$ cat src/rtl/pc_fetch_unit.sv
// Instruction fetch PC generator: issues line-aligned I-Cache requests, applies redirects and flags misaligned fetches.
// Optional macro PCF_REDIRECT_BYPASS_EN lets a redirect target drive the request in the same cycle.
module pc_fetch_unit #(
    parameter int unsigned FETCH_WIDTH = 4,
    parameter logic [31:0] START_PC    = 32'hBFC00000,
    parameter logic [4:0]  EXC_ADEL    = 5'h04
) (
    input  logic                   clk,
    input  logic                   rst,
    output logic                   inst_req,
    output logic [31:0]            inst_addr,
    input  logic                   inst_index_ok,
    input  logic                   stop_fetch_i,
    input  logic                   pred_valid_i,
    input  logic [31:0]            pred_pc_i,
    input  logic                   pred_dslot_i,
    input  logic                   flush_i,
    input  logic [31:0]            flush_pc_i,
    input  logic                   exc_i,
    input  logic [31:0]            exc_pc_i,
    output logic                   fetch_valid_o,
    output logic [31:0]            vaddr_o,
    output logic [31:0]            last_vaddr_o,
    output logic [FETCH_WIDTH-1:0] inst_enable_o,
    output logic                   has_exc_o,
    output logic [4:0]             exc_code_o,
    output logic                   need_dslot_o,
    output logic                   kill_o
);
    // state  | meaning
    // S_RUN  | requesting lines from cur_pc
    // S_HOLD | misaligned fetch reported; wait for a redirect
    typedef enum logic {S_RUN, S_HOLD} state_e;

    localparam int unsigned   OFS        = $clog2(FETCH_WIDTH) + 2;
    localparam logic [31:0]   LINE_BYTES = 32'(4 * FETCH_WIDTH);

    state_e                   state_q, state_d;
    logic [31:0]              cur_pc_q, cur_pc_d;
    logic                     dslot_entry_q, dslot_entry_d;
    logic                     fetch_valid_q, fetch_valid_d;
    logic [31:0]              vaddr_q, vaddr_d;
    logic [31:0]              last_vaddr_q, last_vaddr_d;
    logic [FETCH_WIDTH-1:0]   enable_q, enable_d;
    logic                     has_exc_q, has_exc_d;
    logic [4:0]               exc_code_q, exc_code_d;
    logic                     need_dslot_q, need_dslot_d;
    logic                     kill_q, kill_d;

    logic                     redirect;
    logic [31:0]              redirect_pc;
    logic [31:0]              eff_pc;
    logic                     eff_dslot;
    logic [31:0]              line_next;
    logic                     accept;
    logic [OFS-3:0]           slot;
    logic [FETCH_WIDTH-1:0]   mask_from;
    logic [FETCH_WIDTH-1:0]   mask_only;

    assign redirect    = exc_i | flush_i;
    assign redirect_pc = exc_i ? exc_pc_i : flush_pc_i;

`ifdef PCF_REDIRECT_BYPASS_EN
    assign eff_pc    = redirect ? redirect_pc : cur_pc_q;
    assign eff_dslot = redirect ? 1'b0 : dslot_entry_q;
`else
    assign eff_pc    = cur_pc_q;
    assign eff_dslot = dslot_entry_q;
`endif

    // rst gates the request so it drops in the same cycle reset arrives
    assign inst_req  = !rst && (state_q == S_RUN) && !stop_fetch_i && (eff_pc[1:0] == 2'b00);
    assign inst_addr = {eff_pc[31:OFS], {OFS{1'b0}}};
    assign line_next = inst_addr + LINE_BYTES;
    assign accept    = inst_req & inst_index_ok;
    assign slot      = eff_pc[OFS-1:2];
    assign mask_from = {FETCH_WIDTH{1'b1}} << slot;
    assign mask_only = FETCH_WIDTH'(1) << slot;

    always_comb begin
        state_d       = state_q;
        cur_pc_d      = cur_pc_q;
        dslot_entry_d = dslot_entry_q;
        fetch_valid_d = 1'b0;
        vaddr_d       = vaddr_q;
        last_vaddr_d  = last_vaddr_q;
        enable_d      = enable_q;
        has_exc_d     = has_exc_q;
        exc_code_d    = exc_code_q;
        need_dslot_d  = need_dslot_q;
        kill_d        = redirect;

        if (accept) begin
            fetch_valid_d = 1'b1;
            last_vaddr_d  = vaddr_q;
            vaddr_d       = eff_pc;
            has_exc_d     = 1'b0;
            exc_code_d    = 5'h00;
            need_dslot_d  = pred_dslot_i & pred_valid_i & !redirect;
            enable_d      = eff_dslot ? mask_only : mask_from;
`ifdef PCF_REDIRECT_BYPASS_EN
            if (redirect) begin
                cur_pc_d      = line_next;
                dslot_entry_d = 1'b0;
            end else
`endif
            if (redirect) begin
                cur_pc_d      = redirect_pc;
                dslot_entry_d = 1'b0;
            end else if (pred_valid_i) begin
                cur_pc_d      = pred_pc_i;
                dslot_entry_d = pred_dslot_i;
            end else begin
                cur_pc_d      = line_next;
                dslot_entry_d = 1'b0;
            end
        end else if (redirect) begin
            cur_pc_d      = redirect_pc;
            dslot_entry_d = 1'b0;
            state_d       = S_RUN;
        end else if (state_q == S_RUN && cur_pc_q[1:0] != 2'b00) begin
            fetch_valid_d = 1'b1;
            last_vaddr_d  = vaddr_q;
            vaddr_d       = cur_pc_q;
            has_exc_d     = 1'b1;
            exc_code_d    = EXC_ADEL;
            enable_d      = '0;
            need_dslot_d  = 1'b0;
            state_d       = S_HOLD;
        end
    end

    always_ff @(posedge clk or posedge rst) begin
        if (rst) begin
            state_q       <= S_RUN;
            cur_pc_q      <= START_PC;
            dslot_entry_q <= 1'b0;
            fetch_valid_q <= 1'b0;
            vaddr_q       <= START_PC;
            last_vaddr_q  <= START_PC - 32'd4;
            enable_q      <= '1;
            has_exc_q     <= 1'b0;
            exc_code_q    <= 5'h00;
            need_dslot_q  <= 1'b0;
            kill_q        <= 1'b0;
        end else begin
            state_q       <= state_d;
            cur_pc_q      <= cur_pc_d;
            dslot_entry_q <= dslot_entry_d;
            fetch_valid_q <= fetch_valid_d;
            vaddr_q       <= vaddr_d;
            last_vaddr_q  <= last_vaddr_d;
            enable_q      <= enable_d;
            has_exc_q     <= has_exc_d;
            exc_code_q    <= exc_code_d;
            need_dslot_q  <= need_dslot_d;
            kill_q        <= kill_d;
        end
    end

    assign fetch_valid_o = fetch_valid_q;
    assign vaddr_o       = vaddr_q;
    assign last_vaddr_o  = last_vaddr_q;
    assign inst_enable_o = enable_q;
    assign has_exc_o     = has_exc_q;
    assign exc_code_o    = exc_code_q;
    assign need_dslot_o  = need_dslot_q;
    assign kill_o        = kill_q;
endmodule
$ cat config.mk
export PLATFORM = ihp-sg13g2
export DESIGN_NAME = pc_fetch_unit
export DESIGN_NICKNAME = d
export VERILOG_FILES = /design/src/rtl/pc_fetch_unit.sv
export SDC_FILE = /design/constraint.sdc
export NUM_CORES = 1
export LEC_CHECK = 0
export ABC_AREA = 1
export BUFFER_PORTS_ARGS = -buffer_cell sg13g2_buf_2
export CORE_MARGIN = 24
export CORE_UTILIZATION = 52
export CTS_CLUSTER_DIAMETER = 80
export DETAILED_ROUTE_END_ITERATION = 16
export GPL_ROUTABILITY_DRIVEN = 1
export HOLD_SLACK_MARGIN = 0.03
export PLACE_DENSITY = 0.83
export SLEW_MARGIN = 40
export SYNTH_ARGS = -nofsm -noshare
export SYNTH_HDL_FRONTEND = slang
export SYNTH_SLANG_ARGS = --single-unit
$ cat constraint.sdc
create_clock -name clk -period 2.65 [get_ports clk]
set_input_delay 0.1325 -clock clk [delete_from_list [all_inputs] [get_ports clk]]
set_output_delay 0.1325 -clock clk [all_outputs]
set_load 0.005 [all_outputs]
==> flow_summary_export.csv, run 1 <==
group,metric,value,unit
power,power.combinational.fraction,0.171,
place,detailedPlacementHpwl,21000,um
timing,fin_worst_skew,6.85,ps
routing,wl_per_cell,27.0,um
cts,clkSinkCount,106,
timing,timing.final.hold_violations,0,
timing,setup_ws,306,ps
routing,wl,25500,um
layout,most_common_cell_after_layout_fill_and_taps_aside,"sg13g2_buf_2",
worst_setup_path,worst-endpoint-arrival,2510,ps
timing,final.period_utilization,0.885,
min_path,hold-path-cell-count,3,
die,floorplan.tapcells,0,
min_path,hold_class,"input port to flop",
grt,track_usage,0.0979,
worst_setup_path,timing.critical_path.required,2810,ps
status,run_status,"finished, violations left",
power,design_power_total,4.98,mW
power,p_per_area,390,nW/um^2
job,max_cap_viol_count,0,
yosys,synth.lib_cells_used.distinct,27,
die,placement_rows,36,
worst_setup_path,startpoint_type,"flop",
layout,mostFrequentLayoutCells,"sg13g2_buf_2 (206), sg13g2_nand2_1 (131), sg13g2_inv_1 (128)",
yosys,synth_warnings,1,
routing,metal2_length,12400,um
cts,tritoncts,"done",
yosys,dominantRegCellSynth,"sg13g2_dfrbpq_1",
worst_setup_path,r2r.worst_path.cells,13,
status,violations_in_the_final_reports,"max-fanout violations",
yosys,synth_area_per_cell,14.0,um^2
grt,grt_max_degree,17,
timing,final_period_minus_worst_setup_slack,2340,ps
timing,timing.final.max_slew_violations,0,
cts,clk_root_buffer_cell,"sg13g2_buf_8",
timing,setup_violations,0,
place,post-place-cells,920,
grt,grt_antenna_before_repair,0,
die,initial_core_util,0.532,
timing,setup_tns,0,ps
die,die_h,187,um
die,core_region_area,18900,um^2
yosys,fraction_of_synthesized_cell_area_taken_by_the_top_area_cell_type,0.517,
grt,grt_first_pass_wirelength,37900,um
worst_setup_path,critPathKind,"flop to flop",
yosys,synth-seq-area-share,0.517,
power,seq_power_share,0.556,
routing,final_antenna_net_count,0,
layout,fraction_of_layout_instances_using_a_drive_strength_above_1,0.245,
yosys,post_synth_inst_count,716,
layout,antenna-diode-count,0,
power,power_frac_clock,0.274,
grt,globalRoute.totalOverflow,0,
worst_setup_path,crit_path_max_fanout,6,
timing,maxSlewHeadroom,0.879,
layout,final_cell_count_no_fill,947,
place,buffer_ports.inserted,205,
die,die_width,187,um
timing,worst_hold_margin,50.3,ps
cts,cts.repair_timing.setup_buffer_count,0,
power,power_switching_share,0.205,
routing,detailedRoute.firstIterationViolations,324,
routing,post-route-drc-count,0,
power,p_int,3.96,mW
die,top_level_ports,214,
routing,drtPass1Iterations,5,
power,vdd_ir_drop_max,0.00678,V
layout,flow.area_growth_from_synthesis,26.9,%
routing,vias_per_cell,5.61,
cts,max-clock-path-buffers,2,
layout,finish.net_count,1047,
die,die_area,35000,um^2
timing,worst-slew-pin-transition,303,ps
cts,htreeDepth,4,
cts,cts_made_buffers,17,
power,switching_power,1.02,mW
power,power_leakage,466,nW
worst_setup_path,worst_setup_path_end_kind,"flop",
place,dp_worst_setup_slack,394,ps
place,globalplace.congestion,0.607,
cts,post_cts.resized_instances,0,
timing,max_freq,0.427,GHz
cts,worst_setup_hold_path_clk_slew,30,ps
routing,wl_metal4,826,um
cts,clkLatencyLatePin,290,ps
routing,dr_total_vias,5313,
yosys,ys_ff_latch,106,
yosys,ys_top_cells_by_area,"sg13g2_dfrbpq_1 (52%), sg13g2_nand2_1 (9.5%), sg13g2_o21ai_1 (8.1%), sg13g2_inv_1 (6.6%), sg13g2_buf_1 (5.1%)",
grt,grt_pass1_vias,5471,
yosys,most_area_hungry_cell_type_in_the_yosys_netlist,"sg13g2_dfrbpq_1",
yosys,cell_area_synth,10000,um^2
routing,metal3RoutedLength,12300,um
timing,drv_fanout,1,
timing,rsz0062_at_grt,"no",
[power groups by stage]
| stage | combinational (mW) | clock [mW] | sequential, mW |
|---|---|---|---|
| 5_1_grt | 0.964 | 1.44 | 2.80 |
| 4_1_cts | 0.868 | 1.38 | 2.77 |
| 3_3_place_gp | 0.845 | 0 | 2.77 |
| 2_1_floorplan | 0.398 | 0 | 2.77 |
| 3_5_place_dp | 0.857 | 0 | 2.78 |
| 6_report | 0.849 | 1.36 | 2.77 |
[state kept, by name, indices dropped and copies added (netlist names)]
name and flops:
fetch_valid_o 1, need_dslot_o 1, inst_enable_o 4, dslot_entry_q 1, vaddr_o 32, state_q 1, cur_pc_q 32, last_vaddr_o 32
exc_code_o 1, kill_o 1
[metal layers]
| layer | vias up | share of wire | global-route usage |
|---|---|---|---|
| Metal1 | 2808 | - | - |
| Metal2 | 2367 | 0.49 | 0.229 |
| Metal3 | 138 | 0.48 | 0.168 |
| Metal4 | 0 | 0.032 | 0.000782 |
| Metal5 | - | 0 | 0 |
[metrics by stage]
step                instance area (um^2)   util
floorplan                          10100      -
global placement                   11900  0.631
detailed placement                 11900  0.631
CTS                                12700  0.675
global route                       12700  0.675
finish                             12700  0.675
[final timing paths]
path	slack, ps	startpoint	to
hold reg to reg	270	vaddr_o[22]	last_vaddr_o[22]
hold / removal	50	pred_pc_i[9]	cur_pc_q[9]
setup reg to reg	310	cur_pc_q[4]	cur_pc_q[25]
min in group asynchronous	230	rst	cur_pc_q[0]
max in group asynchronous	1720	rst	vaddr_o[23]
setup / recovery	310	cur_pc_q[4]	cur_pc_q[25]
[cell usage after synthesis, types with 2 or more instances]
cell type,number
sg13g2_a21oi_1,31
sg13g2_a221oi_1,5
sg13g2_a22oi_1,36
sg13g2_and2_1,3
sg13g2_buf_1,71
sg13g2_dfrbpq_1,106
sg13g2_inv_1,122
sg13g2_mux2_1,2
sg13g2_nand2_1,131
sg13g2_nand2_2,2
sg13g2_nand2b_1,12
sg13g2_nand3_1,35
sg13g2_nand3b_1,3
sg13g2_nand4_1,8
sg13g2_nor2_1,37
sg13g2_nor2_2,2
sg13g2_nor2b_1,3
sg13g2_nor3_1,3
sg13g2_nor3_2,4
sg13g2_o21ai_1,90
sg13g2_xnor2_1,4
[layout make-up]
class	count	area, um^2
clock buffer	17	749
clock inverter	6	32.7
fill	946	6130
inverter	123	671
multi-input combinational	414	3650
sequential	106	5190
tie	8	58.1
timing repair buffer	273	2390
[what timing repair did]
item,CTS,global route
endpoints found under the setup margin,0,0
hold buffers,3,1
endpoints found under the hold margin,3,1
[cell families after synthesis]
group	synth area share
AND/OR/NAND/NOR	0.198
XOR/XNOR	0.00578
multiplexers	0.00361
buffers and inverters	0.119
flip-flops	0.517
other	0.000722
AO/OA/AOI/OAI	0.157
[worst max-delay path, cell delays in order, from the launching register on]
cell	delay (ps)
sg13g2_dfrbpq_1	240
sg13g2_nand2_2	90
sg13g2_nor3_2	170
sg13g2_nand4_1	270
sg13g2_nor3_2	180
sg13g2_nand4_1	250
sg13g2_nor3_2	200
sg13g2_nand3_1	220
sg13g2_nor2_2	130
sg13g2_nand2_2	80
sg13g2_nor2_2	110
sg13g2_a21oi_1	90
sg13g2_o21ai_1	110
sg13g2_a21oi_1	80
(Power assumes the default switching activity.)
==> inputs of run 2 (changes only) <==
REMOVE_ABC_BUFFERS = 1   (was unset)
==> run 2 against run 1 <==
  * The flow still finishes with violations (max-fanout violations)
  * Highest routed layer unchanged
  * Sequential share of layout area fell by 0.22 points
  * Register-to-register slack improved by 20 ps
  * Critical path depth did not move
  * Critical path type unchanged
  * Worst setup slack better by 15 ps
  * Die area unchanged
==> flow_summary_export.csv, run 2 (synthesis gave the netlist of run 1 again) <==
group,metric,value,unit
cts,clk_root_buffer_cell,"sg13g2_buf_8",
min_path,timing.hold.worst.start,"pred_pc_i[9]",
worst_setup_path,crit_path_max_fanout,6,
layout,mostFrequentLayoutCells,"sg13g2_buf_2 (208), sg13g2_nand2_1 (131), sg13g2_inv_1 (128)",
min_path,worst_hold_path.endpoint,"cur_pc_q[9]",
power,power_frac_clock,0.277,
timing,setup_violations,0,
timing,worst-slew-pin-transition,306,ps
worst_setup_path,timing.critical_path.required,2820,ps
worst_setup_path,startpoint_type,"flop",
routing,final_antenna_net_count,0,
timing,drv_fanout,1,
min_path,hold-path-cell-count,3,
layout,most_common_cell_after_layout_fill_and_taps_aside,"sg13g2_buf_2",
grt,grt_max_degree,17,
timing,timing.final.hold_violations,0,
status,violations_in_the_final_reports,"max-fanout violations",
die,placement_rows,36,
timing,rsz0062_at_grt,"no",
grt,track_usage,0.0992,
die,initial_core_util,0.532,
cts,clkLatencyLatePin,300,ps
routing,wl,26200,um
routing,wl_per_cell,27.4,um
place,post-place-cells,926,
worst_setup_path,r2r.worst_path.cells,13,
layout,finish.net_count,1054,
layout,antenna-diode-count,0,
die,die_h,187,um
routing,post-route-drc-count,0,
routing,dr_total_vias,5360,
routing,detailedRoute.firstIterationViolations,288,
place,globalplace.congestion,0.600,
grt,grt_first_pass_wirelength,38300,um
status,run_status,"finished, violations left",
worst_setup_path,worst-endpoint-arrival,2500,ps
worst_setup_path,worst_setup_path_end_kind,"flop",
die,top_level_ports,214,
min_path,hold_class,"input port to flop",
layout,fraction_of_layout_instances_using_a_drive_strength_above_1,0.246,
die,floorplan.tapcells,0,
power,switching_power,1.04,mW
power,seq_power_share,0.554,
grt,grt_antenna_before_repair,0,
timing,timing.final.max_slew_violations,0,
cts,htreeDepth,4,
grt,grt_pass1_vias,5469,
power,vdd_ir_drop_max,0.0155,V
worst_setup_path,worst-r2r-setup-slack,320,ps
timing,setup_tns,0,ps
grt,globalRoute.totalOverflow,0,
worst_setup_path,critPathKind,"flop to flop",
cts,cts_made_buffers,17,
timing,max_freq,0.429,GHz
power,p_int,3.96,mW
cts,worst_setup_hold_path_clk_slew,30,ps
worst_setup_path,worst_r2r_endpoint,"cur_pc_q[25]",
cts,clkSinkCount,106,
die,die_area,35000,um^2
layout,final_cell_count_no_fill,954,
place,detailedPlacementHpwl,21500,um
routing,vias_per_cell,5.62,
power,power.combinational.fraction,0.169,
job,max_cap_viol_count,0,
timing,final.period_utilization,0.879,
power,power_switching_share,0.207,
cts,max-clock-path-buffers,2,
power,p_per_area,390,nW/um^2
cts,tritoncts,"done",
timing,maxSlewHeadroom,0.878,
place,buffer_ports.inserted,205,
timing,final_period_minus_worst_setup_slack,2330,ps
die,core_region_area,18900,um^2
layout,flow.area_growth_from_synthesis,27.6,%
power,design_power_total,5.00,mW
die,die_width,187,um
timing,fin_worst_skew,8.76,ps
routing,drtPass1Iterations,5,
power,power_leakage,462,nW
worst_setup_path,crit_reg_reg_startpoint,"cur_pc_q[4]",
==> run 2: worst max path at each step <==
stage	startpoint	endpoint	slack, ps	depth (start not counted)
3_5_place_dp	cur_pc_q[4]	cur_pc_q[30]	400	13
4_1_cts	cur_pc_q[4]	cur_pc_q[25]	350	13
6_report	cur_pc_q[4]	cur_pc_q[25]	320	13
2_1_floorplan	cur_pc_q[0]	fetch_valid_o	40	5
3_3_place_gp	cur_pc_q[5]	cur_pc_q[30]	540	13
5_1_grt	cur_pc_q[4]	cur_pc_q[25]	20	13
==> run 2: repair_timing <==
item                                   CTS  global route
hold buffers                             5             0
resized for setup                        0             0
endpoints found under the hold margin    6             0
setup buffers                            0             0
==> run 2: critical path, cell delays in order (launching register included) <==
cell and delay, ps:
sg13g2_dfrbpq_1 240, sg13g2_nand2_2 90, sg13g2_nor3_2 150, sg13g2_nand4_1 250, sg13g2_nor3_2 190, sg13g2_nand4_1 250, sg13g2_nor3_2 190, sg13g2_nand3_1 220
sg13g2_nor2_2 130, sg13g2_nand2_2 80, sg13g2_nor2_2 120, sg13g2_a21oi_1 100, sg13g2_o21ai_1 120, sg13g2_a21oi_1 80
==> run 2: through the flow <==
step / hold WS [ps] / setup WS, ps / area, um^2 / util
floorplan: 236 / 41.2 / 9580 / -
global placement: 253 / 543 / 12000 / 0.633
detailed placement: 280 / 403 / 12000 / 0.633
CTS: 38.1 / 353 / 12800 / 0.679
global route: 30.7 / 15.1 / 12800 / 0.679
finish: 51.5 / 321 / 12800 / 0.679
==> run 2: routing by layer <==
metal	wire, um	GRT usage	vias up
Metal5	0	0	-
Metal4	780	0.00326	0
Metal3	12200	0.162	117
Metal2	13200	0.240	2413
Metal1	-	-	2830
==> run 2: area by class of cell <==
| cell class | count | area, um^2 |
|---|---|---|
| Fill cell | 931 | 6060 |
| Sequential cell | 106 | 5190 |
| Multi-Input combinational cell | 414 | 3650 |
| Timing Repair Buffer | 280 | 2460 |
| Clock buffer | 17 | 749 |
| Inverter | 123 | 671 |
| Tie cell | 8 | 58.1 |
| Clock inverter | 6 | 32.7 |
==> run 2: power by group through the flow <==
stage	sequential (mW)	combinational [mW]	clock, mW
finish	2.77	0.846	1.38
global route	2.80	0.952	1.45
CTS	2.77	0.862	1.40
detailed placement	2.79	0.854	0
global placement	2.77	0.833	0
floorplan	2.77	0.380	0
==> inputs of run 3 (changes only) <==
clock period = 2.6 ns   (was 2.65 ns; I/O delays follow)
==> run 3 against run 2 <==
  * The run still ends with max-fanout violations unresolved
  * Via count shrank 0.34%
  * Highest routed layer unchanged
  * Critical path depth is 1 higher
  * Register-to-register slack got worse by 20 ps
==> flow_summary_export.csv, run 3 (synthesis gave the netlist of run 1 again) <==
group,metric,value,unit
worst_setup_path,crit_path_max_fanout,6,
layout,fraction_of_layout_instances_using_a_drive_strength_above_1,0.249,
cts,htreeDepth,4,
layout,finish.net_count,1057,
timing,maxSlewHeadroom,0.889,
cts,tritoncts,"done",
cts,worst_setup_hold_path_clk_slew,30,ps
min_path,timing.hold.worst.start,"pred_pc_i[7]",
power,p_per_area,396,nW/um^2
worst_setup_path,worst-r2r-setup-slack,300,ps
timing,final_period_minus_worst_setup_slack,2300,ps
routing,detailedRoute.firstIterationViolations,291,
routing,dr_total_vias,5342,
timing,worst-slew-pin-transition,278,ps
worst_setup_path,r2r.worst_path.cells,14,
routing,drtPass1Iterations,4,
timing,final.period_utilization,0.883,
worst_setup_path,timing.critical_path.required,2760,ps
power,vdd_ir_drop_max,0.00934,V
worst_setup_path,worst_r2r_endpoint,"cur_pc_q[30]",
cts,cts_made_buffers,17,
worst_setup_path,worst-endpoint-arrival,2450,ps
die,top_level_ports,214,
timing,setup_violations,0,
min_path,hold-path-cell-count,3,
die,core_region_area,18900,um^2
routing,wl_per_cell,27.2,um
job,max_cap_viol_count,0,
worst_setup_path,crit_reg_reg_startpoint,"cur_pc_q[4]",
grt,grt_pass1_vias,5354,
die,initial_core_util,0.532,
routing,vias_per_cell,5.58,
routing,wl,26000,um
timing,drv_fanout,1,
die,placement_rows,36,
die,die_area,35000,um^2
layout,mostFrequentLayoutCells,"sg13g2_buf_2 (212), sg13g2_nand2_1 (131), sg13g2_inv_1 (128)",
die,floorplan.tapcells,0,
cts,max-clock-path-buffers,2,
timing,worst_hold_margin,56.6,ps
place,globalplace.congestion,0.600,
grt,grt_max_degree,17,
layout,flow.area_growth_from_synthesis,27.7,%
die,die_width,187,um
grt,track_usage,0.0979,
worst_setup_path,cp-startpoint,"cur_pc_q[4]",
routing,post-route-drc-count,0,
min_path,worst_hold_path.endpoint,"cur_pc_q[7]",
cts,clkLatencyLatePin,290,ps
place,detailedPlacementHpwl,21400,um
timing,setup_tns,0,ps
timing,max_freq,0.436,GHz
grt,globalRoute.totalOverflow,0,
timing,rsz0062_at_grt,"no",
layout,antenna-diode-count,0,
status,run_status,"finished, violations left",
grt,grt_antenna_before_repair,0,
cts,clkSinkCount,106,
layout,most_common_cell_after_layout_fill_and_taps_aside,"sg13g2_buf_2",
cts,clk_root_buffer_cell,"sg13g2_buf_8",
grt,grt_first_pass_wirelength,38000,um
worst_setup_path,critPathKind,"flop to flop",
routing,final_antenna_net_count,0,
worst_setup_path,startpoint_type,"flop",
timing,fin_worst_skew,1.96,ps
timing,timing.final.hold_violations,0,
min_path,hold_class,"input port to flop",
status,violations_in_the_final_reports,"max-fanout violations",
place,buffer_ports.inserted,205,
timing,timing.final.max_slew_violations,0,
power,power_leakage,458,nW
die,die_h,187,um
worst_setup_path,worst_setup_path_end_kind,"flop",
==> run 3: changes by cell type in the layout (fill, tap and decap cells not counted), sizes merged <==
| cell | change |
|---|---|
| buf | +4 |
| dlygate4sd3 | -1 |
==> run 3: cell type report <==
type | count | area, um^2
Clock inverter | 6 | 32.7
Multi-Input combinational cell | 414 | 3650
Sequential cell | 106 | 5190
Fill cell | 966 | 6040
Clock buffer | 17 | 749
Tie cell | 8 | 58.1
Timing Repair Buffer | 283 | 2470
Inverter | 123 | 671
==> run 3: worst max path at each step <==
stage / to / slack (ps) / cells past startpoint
floorplan: fetch_valid_o / -9 / 5
global placement: cur_pc_q[30] / 490 / 13
detailed placement: cur_pc_q[24] / 310 / 13
CTS: cur_pc_q[30] / 270 / 13
global route: cur_pc_q[24] / 60 / 14
finish: cur_pc_q[30] / 300 / 14
==> run 3: layer usage <==
metal   wire, um  up-vias  global-route usage
Metal2     13100     2386               0.236
Metal4       791        0                   0
Metal3     12100      131               0.163
Metal1         -     2825                   -
Metal5         0        -                   0
==> run 3: report_power, final <==
part / total, mW / internal (mW) / switching, mW
Combinational: 0.864 / 0.408 / 0.456
Clock: 1.40 / 0.927 / 0.474
Sequential: 2.82 / 2.70 / 0.117
==> run 3: metrics by stage <==
| step | area (um^2) | power, mW | util | worst slack [ps] | instances |
|---|---|---|---|---|---|
| after floorplan | 9580 | 3.21 | - | -8.79 | 651 |
| after global placement | 12000 | 3.68 | 0.634 | 493 | 928 |
| after detailed placement | 12000 | 3.71 | 0.634 | 314 | 928 |
| after CTS | 12800 | 5.13 | 0.679 | 273 | 955 |
| after global routing | 12800 | 5.30 | 0.680 | 61.6 | 957 |
| final | 12800 | 5.08 | 0.680 | 304 | 957 |
==> run 3: worst max-delay path: stages (launching register included) <==
cell             delay [ps]
sg13g2_dfrbpq_1         240
sg13g2_nand2_2           90
sg13g2_nor3_2           160
sg13g2_nand4_1          140
sg13g2_buf_2            120
sg13g2_nor3_2           120
sg13g2_nand4_1          230
sg13g2_nor3_2           190
sg13g2_nand3_1          230
sg13g2_nor3_1           240
sg13g2_nand3_1          140
sg13g2_xnor2_1          120
sg13g2_nand2_1           40
sg13g2_nand2_1           60
sg13g2_o21ai_1           40
==> run 3: timing repair <==
action | 4_1_cts | 5_1_grt
hold buffers | 4 | 0
gates resized for setup | 0 | 0
hold endpoints to repair | 5 | 0
setup endpoints to repair | 0 | 2
setup buffers | 0 | 2
